This run uses the ASAP7 PDK with modified .lib files. The gates' delay, capacitance and power values were changed, so the results differ from those of the original ASAP7. The other PDK files (.lef, .gds, wire RC) are unchanged.

### src/rtl/dma_ep_pkg.sv
// dma_ep_pkg: shared states, direction codes and default widths for the DMA peripheral endpoint
package dma_ep_pkg;
    typedef enum logic [2:0] {IDLE, ARMED, REQ, XFER, TERM} state_e;
    localparam logic DMA_DIR_DEV2MEM = 1'b0;
    localparam logic DMA_DIR_MEM2DEV = 1'b1;
    localparam int DEF_DATA_W = 8;
    localparam int DEF_FIFO_DEPTH = 16;
    localparam int DEF_CNT_W = 16;
endpackage

### src/rtl/dma_ep_fifo.sv
// dma_ep_fifo: synchronous FIFO; pointers carry an extra wrap bit so full and empty differ
module dma_ep_fifo #(
    parameter int DATA_W     = 8,
    parameter int FIFO_DEPTH = 16
) (
    input  logic                         clk,
    input  logic                         rst_n,
    input  logic                         push,
    input  logic                         pop,
    input  logic [DATA_W-1:0]            din,
    output logic [DATA_W-1:0]            head,
    output logic                         full,
    output logic                         empty,
    output logic [$clog2(FIFO_DEPTH):0]  level
);
    localparam int AW = $clog2(FIFO_DEPTH);
    logic [DATA_W-1:0] mem_q [FIFO_DEPTH];
    logic [AW:0] wr_q, wr_d, rd_q, rd_d;
    logic do_push, do_pop;
    always_comb begin
        level = wr_q - rd_q;
        empty = level == '0;
        full = level == (AW+1)'(FIFO_DEPTH);
        head = mem_q[rd_q[AW-1:0]];
        do_pop = pop & ~empty;
        do_push = push & (~full | do_pop);
        wr_d = wr_q + (AW+1)'(do_push);
        rd_d = rd_q + (AW+1)'(do_pop);
    end
    always_ff @(posedge clk or negedge rst_n) begin
        if (!rst_n) begin
            wr_q <= '0;
            rd_q <= '0;
        end else begin
            wr_q <= wr_d;
            rd_q <= rd_d;
        end
    end
    always_ff @(posedge clk) begin
        if (do_push) mem_q[wr_q[AW-1:0]] <= din;
    end
endmodule

### src/rtl/dma_peripheral_endpoint.sv
// dma_peripheral_endpoint: 8237A-style DMA peripheral responder with a local FIFO.
// DMA_EP_EOP_DRIVE_EN adds block_len / eop_drv_n for device-initiated termination.
module dma_peripheral_endpoint
    import dma_ep_pkg::*;
#(
    parameter int DATA_W     = DEF_DATA_W,
    parameter int FIFO_DEPTH = DEF_FIFO_DEPTH,
    parameter int CNT_W      = DEF_CNT_W
) (
    input  logic              CLK,
    input  logic              RESET,
    input  logic              enable,
    input  logic              mode_dir,
    output logic              DREQ,
    input  logic              DACK,
    input  logic              IOR_N,
    input  logic              IOW_N,
    input  logic              EOP_N,
    input  logic [DATA_W-1:0] DB_in,
    output logic [DATA_W-1:0] DB_out,
    output logic              DB_oe,
    input  logic              dev_wr_valid,
    input  logic [DATA_W-1:0] dev_wr_data,
    output logic              dev_wr_ready,
    output logic              dev_rd_valid,
    output logic [DATA_W-1:0] dev_rd_data,
    input  logic              dev_rd_ready,
    output logic [CNT_W-1:0]  xfer_count,
    output logic              tc_done,
    output logic              overrun,
    output logic              underrun
`ifdef DMA_EP_EOP_DRIVE_EN
    ,
    input  logic [CNT_W-1:0]  block_len,
    output logic              eop_drv_n
`endif
);
    localparam int AW = $clog2(FIFO_DEPTH);
    state_e state_q, state_d;
    logic dir_q, dir_d, dreq_q, dreq_d, tc_q, tc_d, ovr_q, ovr_d, unr_q, unr_d;
    logic ior_q, iow_q, en_q;
    logic [CNT_W-1:0] cnt_q, cnt_d;
    logic [DATA_W-1:0] db_q, db_d, head, push_data;
    logic [AW:0] level, lvl_n;
    logic full, empty, dir, active, en_rise, rd_done, wr_done, done;
    logic push, pop, ext_eop, dev_eop, cond_now, cond_post;
`ifdef DMA_EP_EOP_DRIVE_EN
    logic [CNT_W-1:0] blen_q, blen_d;
    logic eop_q, eop_d;
    assign eop_drv_n = eop_q;
`endif

    dma_ep_fifo #(.DATA_W(DATA_W), .FIFO_DEPTH(FIFO_DEPTH)) u_fifo (
        .clk(CLK), .rst_n(RESET), .push(push), .pop(pop), .din(push_data),
        .head(head), .full(full), .empty(empty), .level(level)
    );

    always_comb begin
        dir = (state_q == IDLE) ? mode_dir : dir_q;
        active = (state_q == REQ) || (state_q == XFER);
        en_rise = enable & ~en_q;
        // a strobe completes on its rising edge, seen as registered-low then high
        rd_done = active & DACK & (dir_q == DMA_DIR_DEV2MEM) & ~ior_q & IOR_N;
        wr_done = active & DACK & (dir_q == DMA_DIR_MEM2DEV) & ~iow_q & IOW_N;
        done = rd_done | wr_done;
        dev_wr_ready = (dir == DMA_DIR_DEV2MEM) & ~full;
        dev_rd_valid = (dir == DMA_DIR_MEM2DEV) & ~empty;
        dev_rd_data = head;
        pop = (dir == DMA_DIR_DEV2MEM) ? rd_done & ~empty : dev_rd_valid & dev_rd_ready;
        push = (dir == DMA_DIR_DEV2MEM) ? dev_wr_valid & dev_wr_ready : wr_done & (~full | pop);
        push_data = (dir == DMA_DIR_DEV2MEM) ? dev_wr_data : db_q;
        db_d = IOW_N ? db_q : DB_in;
        lvl_n = level + (AW+1)'(push) - (AW+1)'(pop);
        cond_now = (dir_q == DMA_DIR_DEV2MEM) ? ~empty : ~full;
        cond_post = (dir_q == DMA_DIR_DEV2MEM) ? lvl_n != '0 : lvl_n != (AW+1)'(FIFO_DEPTH);
        DB_oe = active & DACK & (dir_q == DMA_DIR_DEV2MEM) & ~IOR_N;
        DB_out = (DB_oe & ~empty) ? head : '0;
        ext_eop = active & DACK & ~EOP_N;
`ifdef DMA_EP_EOP_DRIVE_EN
        blen_d = en_rise ? block_len : blen_q;
        dev_eop = done & (blen_q != '0) & (cnt_q + CNT_W'(1) == blen_q);
        eop_d = ~dev_eop;
`else
        dev_eop = 1'b0;
`endif
        unique case (state_q)
            IDLE:    state_d = ARMED;
            ARMED:   state_d = cond_now ? REQ : ARMED;
            REQ:     state_d = DACK ? XFER : REQ;
            XFER:    state_d = DACK ? XFER : ARMED;
            default: state_d = TERM;
        endcase
        state_d = !enable ? IDLE : (ext_eop | dev_eop) ? TERM : state_d;
        dir_d = (state_q == IDLE) ? mode_dir : dir_q;
        dreq_d = ((state_d == REQ) || (state_d == XFER)) & cond_post;
        tc_d = (state_d == TERM) & (state_q != TERM);
        cnt_d = en_rise ? '0 : cnt_q + CNT_W'(done);
        ovr_d = ovr_q | (wr_done & full & ~pop);
        unr_d = unr_q | (rd_done & empty);
    end

    always_ff @(posedge CLK or negedge RESET) begin
        if (!RESET) begin
            state_q <= IDLE;
            dir_q <= DMA_DIR_DEV2MEM;
            dreq_q <= 1'b0;
            tc_q <= 1'b0;
            ovr_q <= 1'b0;
            unr_q <= 1'b0;
            cnt_q <= '0;
            db_q <= '0;
            ior_q <= 1'b1;
            iow_q <= 1'b1;
            en_q <= 1'b0;
`ifdef DMA_EP_EOP_DRIVE_EN
            blen_q <= '0;
            eop_q <= 1'b1;
`endif
        end else begin
            state_q <= state_d;
            dir_q <= dir_d;
            dreq_q <= dreq_d;
            tc_q <= tc_d;
            ovr_q <= ovr_d;
            unr_q <= unr_d;
            cnt_q <= cnt_d;
            db_q <= db_d;
            ior_q <= IOR_N;
            iow_q <= IOW_N;
            en_q <= enable;
`ifdef DMA_EP_EOP_DRIVE_EN
            blen_q <= blen_d;
            eop_q <= eop_d;
`endif
        end
    end

    assign DREQ = dreq_q;
    assign tc_done = tc_q;
    assign overrun = ovr_q;
    assign underrun = unr_q;
    assign xfer_count = cnt_q;
endmodule

### config.mk
export PLATFORM = asap7
export DESIGN_NAME = dma_peripheral_endpoint
export DESIGN_NICKNAME = d
export VERILOG_FILES = /design/src/rtl/dma_ep_pkg.sv /design/src/rtl/dma_ep_fifo.sv /design/src/rtl/dma_peripheral_endpoint.sv
export SDC_FILE = /design/constraint.sdc
export NUM_CORES = 1
export LEC_CHECK = 0
export ABC_AREA = 0
export BUFFER_PORTS_ARGS = -buffer_cell BUFx2_ASAP7_75t_R
export CAP_MARGIN = 30
export CORE_ASPECT_RATIO = 0.6
export CORE_MARGIN = 1
export CORE_UTILIZATION = 56
export CORNER = TC
export CTS_BUF_LIST = BUFx8_ASAP7_75t_R
export DETAILED_ROUTE_END_ITERATION = 16
export GPL_TIMING_DRIVEN = 0
export PLACE_DENSITY = 0.79
export SYNTH_ARGS = -nofsm -noshare
export SYNTH_HDL_FRONTEND = slang
export SYNTH_SLANG_ARGS = --single-unit
export TC_NLDM_LIB_FILES = /design/modified/asap7sc7p5t_AO_RVT_TT_nldm_211120.lib /design/modified/asap7sc7p5t_INVBUF_RVT_TT_nldm_220122.lib /design/modified/asap7sc7p5t_OA_RVT_TT_nldm_211120.lib /design/modified/asap7sc7p5t_SIMPLE_RVT_TT_nldm_211120.lib /design/modified/asap7sc7p5t_SEQ_RVT_TT_nldm_220123.lib
### constraint.sdc
# times in ps, capacitances in fF
create_clock -name CLK -period 440 [get_ports CLK]
set_clock_uncertainty 5 [all_clocks]
set_input_delay 132 -clock CLK [delete_from_list [all_inputs] [get_ports CLK]]
set_output_delay 132 -clock CLK [all_outputs]
set_load 2 [all_outputs]
### asap7_excerpts/config.mk
# Excerpt of asap7/config.mk
# A value set with ?= is a default, which the design's own settings replace.
export DONT_USE_CELLS          = *x1p*_ASAP7* *xp*_ASAP7*
export DONT_USE_CELLS          += SDF* ICG*
export IO_PLACER_H             ?= M4
export IO_PLACER_V             ?= M5
export PLACE_DENSITY ?= 0.60
export MIN_ROUTING_LAYER       ?= M2
export MIN_CLK_ROUTING_LAYER   ?= M4
export MAX_ROUTING_LAYER       ?= M7
### asap7_excerpts/tech.lef
# Excerpt of asap7/lef/asap7_tech_1x_201209.lef
LAYER M1
  TYPE ROUTING ;
  DIRECTION VERTICAL ;
  PITCH 0.036 ;
  WIDTH 0.018 ;
END M1
LAYER M2
  TYPE ROUTING ;
  DIRECTION HORIZONTAL ;
  WIDTH 0.018 ;
  PITCH 0.045 0.036 ;
END M2
LAYER M3
  TYPE ROUTING ;
  DIRECTION VERTICAL ;
  PITCH 0.036 ;
  WIDTH 0.018 ;
END M3
LAYER M4
  TYPE ROUTING ;
  DIRECTION HORIZONTAL ;
  PITCH 0.048 ;
  WIDTH 0.024 ;
END M4
LAYER M5
  TYPE ROUTING ;
  DIRECTION VERTICAL ;
  PITCH 0.048 ;
  WIDTH 0.024 ;
END M5
LAYER M6
  TYPE ROUTING ;
  DIRECTION HORIZONTAL ;
  PITCH 0.064 ;
  WIDTH 0.032 ;
END M6
LAYER M7
  TYPE ROUTING ;
  DIRECTION VERTICAL ;
  PITCH 0.064 ;
  WIDTH 0.032 ;
  TYPE ROUTING ;
  DIRECTION VERTICAL ;
END M7
# Excerpt of asap7/lef/asap7sc7p5t_28_R_1x_220121a.lef
SITE asap7sc7p5t
  CLASS CORE ;
  SIZE 0.054 BY 0.270 ;
END asap7sc7p5t
### asap7_excerpts/setRC.tcl
# Excerpt of asap7/setRC.tcl
# kohm/um and fF/um, for estimates until the routed wires are extracted.
set_layer_rc -layer M2 -resistance 4.62311E-02 -capacitance 1.84542E-01
set_layer_rc -layer M3 -resistance 3.63251E-02 -capacitance 1.53955E-01
set_layer_rc -layer M4 -resistance 2.03083E-02 -capacitance 1.89434E-01
set_layer_rc -layer M5 -resistance 1.93005E-02 -capacitance 1.71593E-01
set_layer_rc -layer M6 -resistance 1.18619E-02 -capacitance 1.76146E-01
set_layer_rc -layer M7 -resistance 1.25311E-02 -capacitance 1.47030E-01
set_wire_rc -signal -resistance 3.23151E-02 -capacitance 1.73323E-01
set_wire_rc -clock -resistance 5.13971E-02 -capacitance 1.44549E-01
### asap7_excerpts/modified/cells.lib
/* modified .lib (not the original values) */
/* Excerpt of the modified library that the flow read. It holds, for a selection of cell families,
   the type with the most instances after synthesis of the first run. It also covers part of the
   worst setup path after layout of the first run. Delay tables are given for some arcs of that
   path, cut to the rows and columns near its slews and loads. Of an arc's conditions, only those
   that set its delay on the path are kept. The other tables are samples, cut to their first index
   points. Units and nominal conditions, the same in each file, are given once. Other cells,
   attributes and tables are omitted. */
/* /design/modified/asap7sc7p5t_AO_RVT_TT_nldm_211120.lib (modified) */
library (asap7sc7p5t_AO_RVT_TT_nldm_211120) {
  delay_model : table_lookup;
  capacitive_load_unit (1,ff);
  leakage_power_unit : "1pW";
  time_unit : "1ps";
  voltage_unit : "1V";
  nom_voltage : 0.7;
  lu_table_template (delay_template_7x7_x1) {
    variable_1 : input_net_transition;
    variable_2 : total_output_net_capacitance;
  }
  power_lut_template (power_template_7x7_x1) {
    variable_1 : input_transition_time;
    variable_2 : total_output_net_capacitance;
  }
  cell (AOI21x1_ASAP7_75t_R) {
    area : 0.11664;
    leakage_power () {
      value : 168.855;
    }
    pin (Y) {
      direction : output;
      function : "(!A1 * !B) + (!A2 * !B)";
      timing () {
        related_pin : "B";
        timing_sense : negative_unate;
        timing_type : combinational;
        when : "(A1 * !A2)";
        cell_rise (delay_template_7x7_x1) {
          index_1 ("10, 20");
          index_2 ("1.44, 2.88");
          values ( \
            "16.3172, 22.6571", \
            "19.8946, 26.1618" \
          );
        }
      }
      internal_power () {
        related_pin : "B";
        when : "(!A1 * !A2)";
        rise_power (power_template_7x7_x1) {
          index_1 ("5, 10");
          index_2 ("0.36, 0.72, 1.44");
          values ( \
            "0.180096, 0.182899, 0.186318", \
            "0.176018, 0.179503, 0.182656" \
          );
        }
      }
    }
    pin (A1) {
      direction : input;
      capacitance : 1.12365;
    }
    pin (A2) {
      direction : input;
      capacitance : 0.972922;
    }
    pin (B) {
      direction : input;
      capacitance : 1.14571;
    }
  }
}
/* /design/modified/asap7sc7p5t_INVBUF_RVT_TT_nldm_220122.lib (modified) */
library (asap7sc7p5t_INVBUF_RVT_TT_nldm_211120) {
  lu_table_template (delay_template_7x7_x1) {
    variable_1 : input_net_transition;
    variable_2 : total_output_net_capacitance;
  }
  cell (BUFx2_ASAP7_75t_R) {
    area : 0.0729;
    leakage_power () {
      value : 137.79;
    }
    pin (Y) {
      direction : output;
      function : "A";
    }
    pin (A) {
      direction : input;
      capacitance : 0.577021;
    }
  }
  cell (BUFx6f_ASAP7_75t_R) {
    area : 0.1458;
    pin (Y) {
      direction : output;
      function : "A";
      timing () {
        related_pin : "A";
        timing_sense : positive_unate;
        timing_type : combinational;
        cell_rise (delay_template_7x7_x1) {
          index_1 ("5, 10, 20, 40");
          index_2 ("2.88, 5.76, 11.52");
          values ( \
            "13.5138, 15.7416, 19.6539", \
            "15.1063, 17.3295, 21.2474", \
            "18.1475, 20.3616, 24.2633", \
            "22.7335, 25.0154, 28.9599" \
          );
        }
      }
    }
    pin (A) {
      direction : input;
      capacitance : 1.2991;
    }
  }
  cell (INVx1_ASAP7_75t_R) {
    area : 0.04374;
    leakage_power () {
      value : 60.879;
    }
    pin (Y) {
      direction : output;
      function : "!A";
    }
    pin (A) {
      direction : input;
      capacitance : 0.52074;
    }
  }
  cell (INVx4_ASAP7_75t_R) {
    area : 0.08748;
    pin (Y) {
      direction : output;
      function : "!A";
      timing () {
        related_pin : "A";
        timing_sense : negative_unate;
        timing_type : combinational;
        cell_rise (delay_template_7x7_x1) {
          index_1 ("5, 10");
          index_2 ("2.88, 5.76, 11.52");
          values ( \
            "4.91552, 7.11912, 11.4898", \
            "6.27861, 8.47695, 12.7865" \
          );
        }
      }
    }
    pin (A) {
      direction : input;
      capacitance : 1.96262;
    }
  }
}
/* /design/modified/asap7sc7p5t_OA_RVT_TT_nldm_211120.lib (modified) */
library (asap7sc7p5t_OA_RVT_TT_nldm_211120) {
  lu_table_template (delay_template_7x7_x1) {
    variable_1 : input_net_transition;
    variable_2 : total_output_net_capacitance;
  }
  cell (OA211x2_ASAP7_75t_R) {
    area : 0.11664;
    leakage_power () {
      value : 145.77;
    }
    pin (Y) {
      direction : output;
      function : "(A1 * B * C) + (A2 * B * C)";
      timing () {
        related_pin : "A1";
        timing_sense : positive_unate;
        timing_type : combinational;
        cell_rise (delay_template_7x7_x1) {
          index_1 ("5, 10, 20");
          index_2 ("1.44, 2.88, 5.76");
          values ( \
            "22.9233, 26.5714, 32.6623", \
            "24.1511, 27.8038, 33.8875", \
            "26.848, 30.4875, 36.5533" \
          );
        }
      }
    }
    pin (A1) {
      direction : input;
      capacitance : 0.556425;
    }
    pin (A2) {
      direction : input;
      capacitance : 0.589275;
    }
    pin (B) {
      direction : input;
      capacitance : 0.448946;
    }
    pin (C) {
      direction : input;
      capacitance : 0.461078;
    }
  }
}
/* /design/modified/asap7sc7p5t_SIMPLE_RVT_TT_nldm_211120.lib (modified) */
library (asap7sc7p5t_SIMPLE_RVT_TT_nldm_211120) {
  lu_table_template (delay_template_7x7_x1) {
    variable_1 : input_net_transition;
    variable_2 : total_output_net_capacitance;
  }
  power_lut_template (power_template_7x7_x1) {
    variable_1 : input_transition_time;
    variable_2 : total_output_net_capacitance;
  }
  cell (AND3x1_ASAP7_75t_R) {
    area : 0.08748;
    leakage_power () {
      value : 87.6612;
    }
    pin (Y) {
      direction : output;
      function : "(A * B * C)";
      timing () {
        related_pin : "C";
        timing_sense : positive_unate;
        timing_type : combinational;
        cell_fall (delay_template_7x7_x1) {
          index_1 ("5, 10, 20, 40");
          index_2 ("0.72, 1.44");
          values ( \
            "12.3296, 14.5174", \
            "13.8184, 15.9986", \
            "16.5986, 18.7723", \
            "21.0419, 23.3076" \
          );
        }
      }
      internal_power () {
        related_pin : "C";
        rise_power (power_template_7x7_x1) {
          index_1 ("5, 10, 20");
          index_2 ("0.72, 1.44");
          values ( \
            "0.0798043, 0.0832855", \
            "0.07718, 0.0805017", \
            "0.0733112, 0.0763249" \
          );
        }
      }
    }
    pin (A) {
      direction : input;
      capacitance : 0.536677;
    }
    pin (B) {
      direction : input;
      capacitance : 0.503244;
    }
    pin (C) {
      direction : input;
      capacitance : 0.502584;
    }
  }
  cell (FAx1_ASAP7_75t_R) {
    area : 0.20412;
    pin (CON) {
      direction : output;
      function : "(!A * !B) + (!A * !CI) + (!B * !CI)";
      timing () {
        related_pin : "A";
        timing_sense : negative_unate;
        timing_type : combinational;
        when : "(B * !CI)";
        cell_rise (delay_template_7x7_x1) {
          index_1 ("5, 10, 20");
          index_2 ("1.44, 2.88");
          values ( \
            "26.3852, 38.2888", \
            "28.1417, 40.0306", \
            "31.1748, 43.1111" \
          );
        }
      }
    }
    pin (SN) {
      direction : output;
      function : "(A * B * !CI) + (A * !B * CI) + (!A * B * CI) + (!A * !B * !CI)";
    }
    pin (A) {
      direction : input;
      capacitance : 1.88177;
    }
    pin (B) {
      direction : input;
      capacitance : 2.05661;
    }
    pin (CI) {
      direction : input;
      capacitance : 1.53929;
    }
  }
  cell (MAJx2_ASAP7_75t_R) {
    area : 0.13122;
    leakage_power () {
      value : 151.414;
    }
    pin (Y) {
      direction : output;
      function : "(A * B) + (A * C) + (B * C)";
    }
    pin (A) {
      direction : input;
      capacitance : 0.615547;
    }
    pin (B) {
      direction : input;
      capacitance : 1.16154;
    }
    pin (C) {
      direction : input;
      capacitance : 0.98778;
    }
  }
  cell (NAND2x1_ASAP7_75t_R) {
    area : 0.08748;
    leakage_power () {
      value : 63.8648;
    }
    pin (Y) {
      direction : output;
      function : "(!A) + (!B)";
    }
    pin (A) {
      direction : input;
      capacitance : 1.03969;
    }
    pin (B) {
      direction : input;
      capacitance : 1.03985;
    }
  }
  cell (NAND2x2_ASAP7_75t_R) {
    area : 0.1458;
    pin (Y) {
      direction : output;
      function : "(!A) + (!B)";
      timing () {
        related_pin : "A";
        timing_sense : negative_unate;
        timing_type : combinational;
        cell_fall (delay_template_7x7_x1) {
          index_1 ("5, 10");
          index_2 ("1.44, 2.88");
          values ( \
            "4.91189, 6.30788", \
            "5.78096, 7.19195" \
          );
        }
      }
    }
    pin (A) {
      direction : input;
      capacitance : 2.01815;
    }
    pin (B) {
      direction : input;
      capacitance : 2.1415;
    }
  }
  cell (NOR2x1_ASAP7_75t_R) {
    area : 0.08748;
    leakage_power () {
      value : 55.8027;
    }
    pin (Y) {
      direction : output;
      function : "(!A * !B)";
      timing () {
        related_pin : "A";
        timing_sense : negative_unate;
        timing_type : combinational;
        cell_rise (delay_template_7x7_x1) {
          index_1 ("5, 10");
          index_2 ("0.72, 1.44, 2.88");
          values ( \
            "11.1104, 14.469, 21.0856", \
            "12.9104, 16.2955, 22.9465" \
          );
        }
      }
    }
    pin (A) {
      direction : input;
      capacitance : 0.831129;
    }
    pin (B) {
      direction : input;
      capacitance : 0.844259;
    }
  }
  cell (OR2x2_ASAP7_75t_R) {
    area : 0.08748;
    pin (Y) {
      direction : output;
      function : "(A) + (B)";
      timing () {
        related_pin : "B";
        timing_sense : positive_unate;
        timing_type : combinational;
        cell_fall (delay_template_7x7_x1) {
          index_1 ("5, 10, 20, 40");
          index_2 ("1.44, 2.88");
          values ( \
            "22.9676, 26.4419", \
            "24.3397, 27.7977", \
            "27.5949, 31.0536", \
            "33.5988, 37.1093" \
          );
        }
      }
    }
    pin (A) {
      direction : input;
      capacitance : 0.628329;
    }
    pin (B) {
      direction : input;
      capacitance : 0.645747;
    }
  }
  cell (OR3x1_ASAP7_75t_R) {
    area : 0.08748;
    leakage_power () {
      value : 87.92;
    }
    pin (Y) {
      direction : output;
      function : "(A) + (B) + (C)";
    }
    pin (A) {
      direction : input;
      capacitance : 0.733471;
    }
    pin (B) {
      direction : input;
      capacitance : 0.685797;
    }
    pin (C) {
      direction : input;
      capacitance : 0.686152;
    }
  }
  cell (TIEHIx1_ASAP7_75t_R) {
    area : 0.04374;
    leakage_power () {
      value : 1.2451;
    }
    pin (H) {
      direction : output;
      function : "1";
    }
  }
  cell (XNOR2x2_ASAP7_75t_R) {
    area : 0.16038;
    leakage_power () {
      value : 222.345;
    }
    pin (Y) {
      direction : output;
      function : "(A * B) + (!A * !B)";
      timing () {
        related_pin : "A";
        timing_sense : negative_unate;
        timing_type : combinational;
        when : "!B";
        cell_fall (delay_template_7x7_x1) {
          index_1 ("10, 20");
          index_2 ("1.44, 2.88");
          values ( \
            "32.9528, 36.3296", \
            "35.8415, 39.2041" \
          );
        }
      }
    }
    pin (A) {
      direction : input;
      capacitance : 1.10883;
    }
    pin (B) {
      direction : input;
      capacitance : 1.072;
    }
  }
}
/* /design/modified/asap7sc7p5t_SEQ_RVT_TT_nldm_220123.lib (modified) */
library (asap7sc7p5t_SEQ_RVT_TT_nldm_220123) {
  lu_table_template (delay_template_7x7) {
    variable_1 : input_net_transition;
    variable_2 : total_output_net_capacitance;
  }
  power_lut_template (passive_power_template_7x1) {
    variable_1 : input_transition_time;
  }
  cell (DFFASRHQNx1_ASAP7_75t_R) {
    area : 0.37908;
    pin (QN) {
      direction : output;
      function : "IQN";
      timing () {
        related_pin : "CLK";
        timing_sense : non_unate;
        timing_type : rising_edge;
        cell_fall (delay_template_7x7) {
          index_1 ("5, 10, 20");
          index_2 ("2.88, 5.76, 11.52");
          values ( \
            "44.3626, 53.2259, 67.4916", \
            "45.504, 54.3672, 68.636", \
            "47.7221, 56.5869, 70.8569" \
          );
        }
      }
    }
    pin (CLK) {
      direction : input;
      capacitance : 0.435125;
    }
    pin (D) {
      direction : input;
      capacitance : 0.527978;
    }
    pin (RESETN) {
      direction : input;
      capacitance : 0.695403;
    }
    pin (SETN) {
      direction : input;
      capacitance : 1.01468;
    }
    ff (IQN,IQNN) {
      clear : "!SETN";
      clocked_on : "CLK";
      next_state : "!D";
      preset : "!RESETN";
    }
  }
  cell (DFFHQNx1_ASAP7_75t_R) {
    area : 0.2916;
    leakage_power () {
      value : 330.821;
    }
    pin (QN) {
      direction : output;
      function : "IQN";
    }
    pin (CLK) {
      direction : input;
      capacitance : 0.446252;
      internal_power () {
        when : "(!D * !QN)";
        fall_power (passive_power_template_7x1) {
          index_1 ("5, 10");
          values ( \
            "0.671389, 0.667374" \
          );
        }
      }
    }
    pin (D) {
      direction : input;
      capacitance : 0.525293;
    }
    ff (IQN,IQNN) {
      clocked_on : "CLK";
      next_state : "!D";
    }
  }
}
# results with the modified .lib
==> Cells and area after synthesis of the first run, for the excerpt's cell types <==
{ "synth_cells_by_type": {"columns": ["cell", "n", "area_um2"], "rows": [
  ["AND3x1", 160, 13.997],
  ["AOI21x1", 135, 15.746],
  ["DFFHQNx1", 128, 37.325],
  ["NAND2x1", 103, 9.010],
  ["INVx1", 95, 4.155],
  ["BUFx2", 67, 4.884],
  ["OA211x2", 63, 7.348],
  ["DFFASRHQNx1", 45, 17.059],
  ["OR3x1", 24, 2.100],
  ["XNOR2x2", 17, 2.726],
  ["OR2x2", 12, 1.050],
  ["NOR2x1", 7, 0.612],
  ["MAJx2", 2, 0.262],
  ["FAx1", 1, 0.204],
  ["BUFx6f", 1, 0.146],
  ["NAND2x2", 1, 0.146],
  ["TIEHIx1", 1, 0.044],
  ["other types (19)", 126, 13.414],
  ["total", 988, 130.229]
]} }

==> Worst setup path after layout of the first run, arc by arc <==
Loads are pin plus wire capacitance. Wire resistance can move a delay away from a plain table lookup.
{ "layout_path_start": {"kind": "register to output", "launch_clock_arrival_ps": 61.8} }
{ "layout_path_arcs": {"columns": ["cell", "pins", "edges", "input_wire_delay_ps", "input_slew_ps", "load_cap_fF", "cell_delay_ps", "out_arrival_ps"], "rows": [
  ["DFFASRHQNx1", "CLK -> QN", "rise -> fall", 0.0, 15.7, 3.04, 47.1, 108.9],
  ["BUFx6f", "A -> Y", "fall -> fall", 0.6, 26.5, 3.38, 21.6, 131.0],
  ["INVx4", "A -> Y", "fall -> rise", 0.5, 8.6, 2.22, 5.3, 136.9],
  ["BUFx6f", "A -> Y", "rise -> rise", 0.2, 5.7, 3.66, 14.2, 151.3],
  ["NAND2x2", "A -> Y", "rise -> fall", 0.6, 9.3, 1.92, 6.1, 158.0],
  ["FAx1", "A -> CON", "fall -> rise", 0.1, 12.2, 2.46, 37.1, 195.2],
  ["XNOR2x2", "B -> Y", "rise -> rise", 0.3, 65.8, 1.18, 34.9, 230.5],
  ["XNOR2x2", "A -> Y", "rise -> fall", 0.1, 11.7, 1.82, 34.3, 264.8],
  ["OR2x2", "B -> Y", "fall -> fall", 0.2, 12.5, 1.23, 24.6, 289.6],
  ["AOI21x1", "B -> Y", "fall -> rise", 0.1, 10.5, 2.71, 22.0, 311.7],
  ["BUFx6f", "A -> Y", "rise -> rise", 0.1, 34.7, 6.70, 24.0, 335.9],
  ["NAND2x2", "B -> Y", "rise -> fall", 1.2, 14.6, 4.42, 8.8, 345.9],
  ["AND3x1", "C -> Y", "fall -> fall", 1.3, 14.5, 1.08, 16.1, 363.2],
  ["BUFx3", "A -> Y", "fall -> fall", 0.2, 9.0, 2.60, 18.1, 381.4]
]} }
{ "layout_capture": {"arrival_time_ps": 381.9, "required_ps": 303.0, "path_slack_ps": -78.9} }

# results with the modified .lib
==> impl_metrics.csv, run 1 <==
group,metric,value,unit
clock_tree,h-tree-depth,4,
power_and_ir_drop,netSwitchingFraction,39.9,%
sta,tightest_slew,198,ps
global_route,grt_use_m4,5.90,%
power_and_ir_drop,leakage,0.151,uW
worst_setup_path,worstSetupPathType,"flop to output pin",
synthesis,synth-main-ff-cell,"DFFHQNx1",
power_and_ir_drop,switching_power,1120,uW
finish,finalNetCount,1182,
power_and_ir_drop,pwr-share-clk,10.4,%
sta,finalCritPeriodShare,118,%
sta,slew_viol_final,0,
clock_tree,cts.clk_slew.worst_paths,16,ps
floorplan,die_height,13.8,um
sta,finalSetupViolations,23,
synthesis,synth_comb_area_leader,"compound AO/OA/AOI/OAI gates",
drt,viasPerCell,8.22,
worst_setup_path,cp_slowest_stage_delay,47,ps
worst_setup_path,slowest_stage,"DFFASRHQNx1",
worst_setup_path,worstSetupEndpointType,"output pin",
global_route,overflow,0,
finish,syn2layout_area_growth,17.1,%
worst_setup_path,cp_common_cell,"BUFx6f",
worst_setup_path,worst_setup_path_start_kind,"flop",
synthesis,syn-instance-count,988,
floorplan,coreArea,228,um^2
global_route,grt_use_m2,33.0,%
synthesis,synth_compound_area_share,24.2,%
worst_setup_path,worstPathRequired,303,ps
synthesis,synth_adder_area_share,0.358,%
worst_setup_path,crit_chain,"BUFx6f > INVx4 > BUFx6f > NAND2x2 > FAx1 > XNOR2x2 > XNOR2x2 > OR2x2 > AOI21x1 > BUFx6f > NAND2x2 > AND3x1 > BUFx3",
floorplan,rows,43,
clock_tree,clkLatencyLatePin,62,ps
clock_tree,clockBufferDepth,2,
worst_setup_path,worst-endpoint-arrival,382,ps
flow_run,maxCapViolCount,0,
synthesis,synth_xor_area_share,2.84,%
finish,drive_above_1_share,31.7,%
sta,finalHoldViolCount,0,
drt,drc,0,
worst_setup_path,cp-startpoint,"u_fifo.rd_q[0]$_DFF_PN0_",
drt,wl,3220,um
floorplan,ios,65,
synthesis,synth_warnings,1,
status,status,"complete, but fails checks",
finish,fillers,1143,
global_route,grt-busiest-layer,"M2",
synthesis,yosysUniqueCellTypes,36,
global_route,grtUsageTotal,12.8,%
drt,drt_iter0_drc,299,
worst_setup_path,path_max_fanout,5,
power_and_ir_drop,power.internal,1690,uW
synthesis,yosys.area_share.simple,23.4,%
finish,n_antenna_cell,0,
synthesis,synth_seq_area_share,41.8,%
drt,dr_total_vias,10300,
sta,period_minus_slack,519,ps
finish,final_core_util,66.8,%
global_route,grt_pass1_vias,8710,
min_path,min_path_type,"flop to flop",
sta,rsz0062_at_grt,"true",
place,dpl.hpwl,2290,um
power_and_ir_drop,pwr-share-seq,36.5,%
clock_tree,hold_buffers,0,
drt,dr.pass1.iters,4,
clock_tree,cts_root_buf,"BUFx8",
power_and_ir_drop,pwr-share-comb,53.1,%
drt,ant_nets,0,
global_route,grt_use_m3,22.1,%
synthesis,ys_seq_elements,173,
clock_tree,cts-buffers-inserted,17,
global_route,grt_max_degree,46,
drt,wire_per_inst,2.57,um
place,globalplace.congestion,0.643,
sta,fmax,1930,MHz
global_route,grt_pass1_wl,4770,um
synthesis,synthArstFlopShare,26.0,%
power_and_ir_drop,p_per_area,18400,mW/mm^2
sta,holdWs,31.9,ps
floorplan,start_util,57.1,%
place,portBuffers,64,
worst_setup_path,reg2reg_from,"u_fifo.rd_q[0]$_DFF_PN0_",
synthesis,syn_area,130,um^2
clock_tree,cts_tree,"done",
sta,worst_slack,-78.9,ps
min_path,worstHoldStart,"overrun$_DFF_PN0_",
synthesis,postSynthAreaPerCell,0.132,um^2
clock_tree,numClockSinks,173,
floorplan,floorplan.die_area,300,um^2
status,violations,"setup timing",
sta,fin_tns_setup,-1092,ps
floorplan,die_x,21.7,um
power_and_ir_drop,vdd_drop_max,7.49,mV
sta,relSlewSlack,38.2,%
layer usage:
metal / wire [um] / share of wire, %
M2: 1190 / 37
M3: 1380 / 43
M4: 579 / 18
M5: 71 / 2.2
M6: 1 / 0.031
M7: 0 / 0
repair_timing:
action                                  CTS  global route
gates resized for setup                 103            33
gates cloned                              6             5
endpoints found under the setup margin  150           151
pin swaps                                23            11
setup buffers                            23            10
layout make-up:
cell class | instances | area (um^2) | area share (%)
multi-input combinational | 647 | 67.3 | 44.1
sequential | 173 | 54.4 | 35.7
timing repair buffer | 106 | 10.3 | 6.78
buffer | 69 | 7.49 | 4.91
inverter | 96 | 4.29 | 2.81
clock buffer | 19 | 3.32 | 2.18
tap | 86 | 2.51 | 1.64
tie | 45 | 1.97 | 1.29
clock inverter | 13 | 0.933 | 0.612
cells by family after synthesis:
family,Yosys count
compound gates,276
xor+xnor,23
fa+ha+maj,3
buf+inv,168
flops,173
other cells,1
simple gates,344
cell usage after synthesis, types with 2 or more instances:
cell type      n  area (um^2)
MAJx2          2        0.262
DFFHQNx1     128         37.3
AND3x1       160         14.0
AO21x1        32         2.80
BUFx2         67         4.88
OR2x2         12         1.05
OA211x2       63         7.35
AND4x1         4        0.408
OA21x2        20         2.04
BUFx3          4        0.350
INVx1         95         4.16
OR5x1          3        0.350
OR3x1         24         2.10
NAND2x1      103         9.01
AND2x2        19         1.66
XOR2x2         5        0.802
XNOR2x2       17         2.73
AOI21x1      135         15.7
DFFASRHQNx1   45         17.1
OR4x1          8        0.816
AO211x2        2        0.467
NOR2x1         7        0.612
OAI21x1       20         2.33
layout by cell type, fill, tap and decap left out, types with 24 or more instances in the layout:
master / synthesis / routed
TIEHIx1: 1 / 45
NAND2x1: 103 / 89
OA211x2: 63 / 63
DFFASRHQNx1: 45 / 45
AND3x1: 160 / 160
BUFx6f: 1 / 31
BUFx3: 4 / 41
AOI21x1: 135 / 135
OR3x1: 24 / 24
DFFHQNx1: 128 / 128
AO21x1: 32 / 32
BUFx2: 67 / 89
INVx1: 95 / 94
sequential cells by signal, summed over array words and instances (netlist names), 3 cells and up:
signal        cells
u_fifo.rd_q       5
state_q           3
xfer_count       16
db_q              8
u_fifo.wr_q       5
u_fifo.mem_q    128
per-stage QoR:
stage	worst slack [ps]	std cells	total power, uW	instance area, um^2
floorplan	-1.14	1032	2090	133
global placement	-50.9	1182	2310	140
detailed placement	-54.4	1182	2320	140
CTS	-76.0	1240	2760	150
global route	-87.6	1254	2890	153
finish	-78.9	1254	2810	153
power groups by stage:
stage	Clock (uW)	Combinational, uW	Sequential [uW]
floorplan	0	1060	1030
global placement	0	1270	1040
detailed placement	0	1280	1040
CTS	295	1440	1030
global route	308	1540	1040
finish	293	1490	1030
critical path, delay by kind of cell, from the launching register on:
family                     cells  cell delay [ps]
AOI/OAI and AO/OA              1               22
and+or+nand+nor                4               56
adders and majority gates      1               37
buffers and inverters          5               83
DFF                            1               47
xor gates and xnor gates       2               69
path summary, 6_finish.rpt:
kind	end	slack, ps	cells after the start
setup / recovery	DB_out[2]	-79	13
hold / removal	overrun$_DFF_PN0_	32	1
setup reg to reg	u_fifo.rd_q[4]$_DFF_PN0_	-5	14
hold reg to reg	overrun$_DFF_PN0_	32	1
max in group asynchronous	ior_q$_DFF_PN1_	251	1
min in group asynchronous	xfer_count[11]$_DFF_PN0_	101	1
Note: power is estimated with default switching activity, not from simulation.
==> inputs of run 2 (changes only) <==
- CAP_MARGIN: 30 -> 20
- SETUP_SLACK_MARGIN: not set -> 40.0
# results with the modified .lib
==> run 2 against run 1 <==
  * Core utilization is 1.7 points higher
  * The flow still finishes with violations (setup timing)
  * Via count is 1.3% higher
  * Count of clock-buffer cells in the layout did not move
  * Power rose by 1.6%
  * Sequential share of layout area shrank 0.89 points
  * Sequential power about the same
  * Highest routed layer unchanged
==> impl_metrics.csv, run 2 (synthesized netlist as in run 1, its figures left out) <==
group,metric,value,unit
drt,wire_per_inst,2.67,um
worst_setup_path,path_max_fanout,3,
place,portBuffers,64,
finish,finalNetCount,1198,
clock_tree,cts.clk_slew.worst_paths,16,ps
worst_setup_path,r2r_end,"u_fifo.mem_q[4][2]$_DFFE_PP_",
sta,tightest_slew,190,ps
worst_setup_path,cp_slowest_stage_delay,44,ps
drt,dr_total_vias,10400,
place,globalplace.congestion,0.618,
worst_setup_path,worstSetupPathType,"flop to output pin",
global_route,overflow,0,
clock_tree,cts_tree,"done",
global_route,grt_pass1_wl,4820,um
drt,drt_iter0_drc,246,
sta,period_minus_slack,514,ps
worst_setup_path,cpLargestDelayFamily,"buffers and inverters",
worst_setup_path,worstPathRequired,303,ps
sta,fin_tns_setup,-5621,ps
sta,rsz0062_at_grt,"true",
finish,final_area,156,um^2
drt,viasPerCell,8.23,
worst_setup_path,r2r_cells,19,
worst_setup_path,cp-startpoint,"u_fifo.rd_q[0]$_DFF_PN0_",
min_path,holdPathStages,1,
power_and_ir_drop,vdd_drop_max,8.11,mV
sta,finalSetupViolations,152,
worst_setup_path,slowest_stage,"DFFASRHQNx1",
drt,wl,3390,um
min_path,min_path_type,"flop to flop",
worst_setup_path,cp.depth,13,
global_route,grt_pass1_vias,8669,
sta,fmax,1950,MHz
clock_tree,clockBufferDepth,2,
sta,relSlewSlack,40.5,%
worst_setup_path,worstSetupEndpointType,"output pin",
drt,drc,0,
worst_setup_path,crit_chain,"BUFx6f > INVx3 > BUFx6f > NAND2x2 > FAx1 > XNOR2x2 > XNOR2x2 > OR2x2 > AOI21x1 > BUFx3 > NAND2x2 > AND2x4 > BUFx6f",
flow_run,maxCapViolCount,0,
finish,drive_above_1_share,33.1,%
floorplan,floorplan.die_area,300,um^2
global_route,grtUsageTotal,12.9,%
place,dpl.hpwl,2290,um
finish,syn2layout_area_growth,20.1,%
finish,n_antenna_cell,0,
clock_tree,h-tree-depth,4,
status,violations,"setup timing",
status,status,"complete, but fails checks",
clock_tree,cts-buffers-inserted,17,
worst_setup_path,worst-endpoint-arrival,377,ps
finish,final_cell_mix,"158 x AND3x1, 135 x AOI21x1, 128 x DFFHQNx1",
floorplan,ios,65,
drt,ant_nets,0,
clock_tree,clkLatencyLatePin,61,ps
place,place_area,141,um^2
worst_setup_path,cp_common_cell,"BUFx6f",
power_and_ir_drop,p_per_area,18300,mW/mm^2
worst_setup_path,cp_num_buf_inv,5,
clock_tree,numClockSinks,173,
sta,finalCritPeriodShare,117,%
sta,slew_viol_final,0,
power_and_ir_drop,leakage,0.162,uW
worst_setup_path,crit_end,"dev_wr_ready",
floorplan,rows,43,
worst_setup_path,ff2ff_setup_slack,-41,ps
floorplan,die_height,13.8,um
drt,dr.pass1.iters,4,
worst_setup_path,reg2reg_from,"u_fifo.rd_q[0]$_DFF_PN0_",
floorplan,die_x,21.7,um
finish,final_common_cell,"AND3x1",
finish,largest_reg_flops,128,
sta,worst_slack,-73.5,ps
worst_setup_path,worst_setup_path_start_kind,"flop",
finish,fillers,1057,
sta,finalHoldViolCount,0,
floorplan,coreArea,228,um^2
clock_tree,cts_root_buf,"BUFx8",
global_route,grt_max_degree,46,
floorplan,start_util,57.1,%
[run 2: cell types whose count changed in the layout (fill, tap and decap cells not counted), moves of 4 or more]
cell	change
NAND2x2	+4
BUFx12f	+11
BUFx3	+7
INVx3	-5
BUFx2	-4
NAND2x1	-5
INVx1	+4
[run 2: power breakdown]
group	internal, uW	switching, uW
clock	128	162
sequential	877	148
combinational	708	832
[run 2: how the worst min path moves through the flow]
stage / startpoint / to / slack [ps]
after floorplan: overrun$_DFF_PN0_ / overrun$_DFF_PN0_ / 29
after global placement: overrun$_DFF_PN0_ / overrun$_DFF_PN0_ / 31
after detailed placement: u_fifo.mem_q[13][5]$_DFFE_PP_ / u_fifo.mem_q[13][5]$_DFFE_PP_ / 33
after CTS: overrun$_DFF_PN0_ / overrun$_DFF_PN0_ / 33
after global routing: overrun$_DFF_PN0_ / overrun$_DFF_PN0_ / 34
final: overrun$_DFF_PN0_ / overrun$_DFF_PN0_ / 33
[run 2: per-layer routing]
layer | routed length [um] | up-vias | track usage (%)
M6 | 2 | 0 | 0
M3 | 1420 | 1017 | 21.6
M7 | 0 | - | 0
M2 | 1240 | 5617 | 33.9
M4 | 660 | 116 | 6.44
M5 | 64 | 2 | 2.19
M1 | - | 3694 | -
[run 2: repair_timing]
item                       in CTS  in global routing
pin swaps                      20                 26
resized for setup              98                 44
setup endpoints to repair     155                160
cloned                          7                  9
setup buffers                  31                  9
hold buffers                    0                  0
[run 2: stage by stage]
stage | power (uW) | worst slack [ps] | hold WS [ps] | std cells | utilization [%]
2_1_floorplan | 2100 | -1.13 | 29.2 | 1032 | -
5_1_grt | 2920 | -84.0 | 33.6 | 1269 | 68.5
3_5_place_dp | 2340 | -52.5 | 33.2 | 1182 | 61.8
6_report | 2860 | -73.5 | 32.5 | 1269 | 68.5
3_3_place_gp | 2320 | -51.5 | 31.0 | 1182 | 61.8
4_1_cts | 2760 | -69.8 | 33.1 | 1251 | 66.8
[run 2: area by class of cell]
class	instances	area (um^2)	area share [%]
inverters	96	4.27	2.73
well taps	86	2.51	1.60
flip-flops and latches	173	54.4	34.8
plain buffers	72	9.07	5.80
repair buffers	120	12.3	7.89
clock buffers	19	3.32	2.13
tie cells	45	1.97	1.26
multi-input cells	646	67.8	43.3
clock inverters	12	0.802	0.513
==> inputs of run 3 (changes only) <==
- ABC_AREA: 0 -> 1
- CORE_UTILIZATION: 56 -> 63
- PLACE_DENSITY: 0.79 -> 0.84
- clock period: 440 -> 490 ps (I/O delays scaled with it)
# results with the modified .lib
==> run 3 against run 2 <==
  * The flow now finishes without violations
  * Sequential power is 14% lower
  * Count of clock-buffer cells in the layout down 1
  * Die area increased by 9.7%
  * First-iteration DRC count decreased by 24%
  * Power up 0.44%
  * Combinational power up 12%
  * Setup slack improved by 90 ps
  * Area after synthesis increased by 25%
  * Sequential cell count did not move
  * Sequential share of layout area decreased by 4.6 points
  * Routed wire length grew 7.2%
  * Global-route usage is 0.82 points higher
  * Critical path type unchanged
==> impl_metrics.csv, run 3 <==
group,metric,value,unit
worst_setup_path,worst_setup_path_start_kind,"flop",
synthesis,ys_seq_elements,173,
place,dpl.hpwl,2680,um
power_and_ir_drop,leakage,0.154,uW
floorplan,rows,45,
floorplan,floorplan.die_area,329,um^2
synthesis,netlist.area_leader.share,22.9,%
synthesis,synth_seq_area_share,33.4,%
finish,n_antenna_cell,0,
finish,final_cell_mix,"250 x NAND2x1, 233 x INVx1, 187 x AO21x1",
finish,syn2layout_area_growth,10.7,%
flow_run,maxCapViolCount,0,
clock_tree,numClockSinks,173,
drt,top_layer,"M6",
clock_tree,clkLatencyLatePin,62,ps
place,portBuffers,64,
global_route,grt_pass1_vias,10400,
worst_setup_path,worst-endpoint-arrival,321,ps
floorplan,coreArea,251,um^2
worst_setup_path,r2r_cells,21,
floorplan,start_util,64.7,%
drt,wl_m2,1330,um
clock_tree,h-tree-depth,4,
clock_tree,clockBufferDepth,2,
power_and_ir_drop,power.internal,1480,uW
floorplan,ios,65,
worst_setup_path,path_max_fanout,7,
synthesis,syn_area,163,um^2
floorplan,die_x,22.7,um
power_and_ir_drop,netSwitchingFraction,48.4,%
finish,final_core_util,71.6,%
finish,fillers,1274,
clock_tree,cts_tree,"done",
min_path,holdPathStages,1,
floorplan,die_height,14.4,um
sta,finalHoldViolCount,0,
power_and_ir_drop,vdd_drop_max,5.47,mV
worst_setup_path,cp.depth,10,
worst_setup_path,cp_slowest_stage_delay,53,ps
drt,m4_length,693,um
clock_tree,cts.clk_slew.worst_paths,17,ps
worst_setup_path,crit_chain,"BUFx6f > BUFx3 > AO21x1 > AO21x1 > AO21x1 > AO21x1 > NAND2x1 > NAND2x1 > INVx1 > BUFx3",
drt,wl,3630,um
drt,wl_m3,1530,um
worst_setup_path,slowest_stage,"DFFASRHQNx1",
min_path,min_path_type,"flop to flop",
drt,dr.pass1.iters,4,
finish,final_common_cell,"NAND2x1",
worst_setup_path,worstSetupPathType,"flop to output pin",
clock_tree,cts-buffers-inserted,17,
global_route,grtUsageTotal,13.8,%
place,place_ws,33.6,ps
place,globalplace.congestion,0.654,
worst_setup_path,cpLargestDelayFamily,"compound AO/OA/AOI/OAI gates",
synthesis,yosysMostFrequentCell,"NAND2x1",
sta,tightest_slew,197,ps
finish,largest_reg_flops,128,
worst_setup_path,worstPathRequired,338,ps
clock_tree,cts_root_buf,"BUFx8",
drt,drc,0,
sta,relSlewSlack,38.4,%
synthesis,syn-instance-count,1316,
synthesis,synth_area_leaders,"DFFHQNx1 23%, NAND3x1 15%, NAND2x1 14%, DFFASRHQNx1 10%, AO21x1 10%",
power_and_ir_drop,p_total,2870,uW
sta,holdWs,33.1,ps
sta,fin_tns_setup,0,ps
sta,worst_slack,16.9,ps
power_and_ir_drop,pwr-share-comb,60.2,%
sta,finalCritPeriodShare,96.6,%
drt,drt_iter0_drc,186,
synthesis,synthTopCellsByCount,"253 x NAND2x1, 231 x INVx1, 187 x AO21x1",
sta,fmax,2110,MHz
global_route,overflow,0,
sta,rsz0062_at_grt,"true",
worst_setup_path,cp_num_buf_inv,4,
synthesis,synth-main-ff-cell,"DFFHQNx1",
power_and_ir_drop,pwr-share-clk,9.1,%
sta,finalSetupViolations,0,
synthesis,yosysTopAreaCell,"DFFHQNx1",
drt,dr_total_vias,11600,
drt,wire_per_inst,2.31,um
global_route,grt_pass1_wl,5590,um
worst_setup_path,worstSetupEndpointType,"output pin",
synthesis,yosysUniqueCellTypes,29,
synthesis,synth_warnings,1,
power_and_ir_drop,switching_power,1390,uW
synthesis,postSynthAreaPerCell,0.124,um^2
finish,finalNetCount,1494,
synthesis,synthArstFlopShare,26.0,%
drt,ant_nets,0,
worst_setup_path,cp_common_cell,"AO21x1",
sta,period_minus_slack,473,ps
power_and_ir_drop,p_per_area,15900,mW/mm^2
finish,drive_above_1_share,19.6,%
status,status,"completed",
global_route,grt_max_degree,46,
power_and_ir_drop,pwr-share-seq,30.7,%
drt,viasPerCell,7.38,
sta,slew_viol_final,0,
[run 3: cell types whose count changed after synthesis, sizes merged, moves of 21 or more]
cell | before | now
NAND2 | 104 | 271
AND3 | 161 | 2
NAND3 | 1 | 158
AO21 | 32 | 187
INV | 96 | 250
AOI21 | 135 | 0
OAI21 | 20 | 131
OA211 | 63 | 0
BUF | 72 | 94
OR3 | 25 | 4
[run 3: kinds of logic after synthesis]
family                   count (synthesis)  share of synthesized area (%)
AND/OR/NAND/NOR                        448                           32.1
flip-flops                             173                           33.4
buffers and inverters                  344                           12.4
adder cells (fa/ha/maj)                  1                          0.125
AO/OA/AOI/OAI                          336                           20.6
XOR/XNOR                                13                           1.28
other                                    1                         0.0269
[run 3: path summary, 6_finish.rpt]
check | start | endpoint | slack (ps)
worst max-delay path | u_fifo.rd_q[0]$_DFF_PN0_ | DB_out[2] | 17
worst min-delay path | overrun$_DFF_PN0_ | overrun$_DFF_PN0_ | 33
min in group asynchronous | RESET | xfer_count[15]$_DFF_PN0_ | 117
worst max register to register | u_fifo.rd_q[0]$_DFF_PN0_ | u_fifo.mem_q[15][6]$_DFFE_PP_ | 96
max in group asynchronous | RESET | ior_q$_DFF_PN1_ | 284
worst min register to register | overrun$_DFF_PN0_ | overrun$_DFF_PN0_ | 33
[run 3: routing by layer]
| layer | track usage (%) | up-vias |
|---|---|---|
| M2 | 35.1 | 6172 |
| M5 | 2.82 | 3 |
| M6 | 0 | 0 |
| M4 | 6.85 | 90 |
| M3 | 23.4 | 958 |
| M1 | - | 4365 |
| M7 | 0 | - |
[run 3: power groups by stage]
stage	logic, uW	clock network [uW]	registers (uW)
after global routing	1790	276	890
after global placement	1570	0	894
after floorplan	1360	0	879
after detailed placement	1590	0	894
final	1730	262	881
after CTS	1680	262	880
[run 3: final cells by class]
class / instances / area (um^2) / area share [%]
tie cells: 45 / 1.97 / 1.09
flip-flops and latches: 173 / 54.4 / 30.2
clock buffers: 18 / 3.15 / 1.75
multi-input cells: 798 / 88.2 / 49.0
well taps: 90 / 2.62 / 1.46
plain buffers: 94 / 9.87 / 5.48
inverters: 250 / 11.7 / 6.49
repair buffers: 88 / 7.13 / 3.96
clock inverters: 14 / 0.991 / 0.551
[run 3: timing repair]
action,in CTS,in global routing
pin swaps,26,17
setup buffers,19,2
hold buffers,0,0
setup endpoints to repair,18,18
resized for setup,58,14
gates cloned,3,0
[run 3: metrics by stage]
| step | std cells | cell area (um^2) |
|---|---|---|
| 6_report | 1570 | 180 |
| 4_1_cts | 1568 | 180 |
| 3_5_place_dp | 1514 | 172 |
| 2_1_floorplan | 1360 | 165 |
| 5_1_grt | 1570 | 180 |
| 3_3_place_gp | 1514 | 172 |
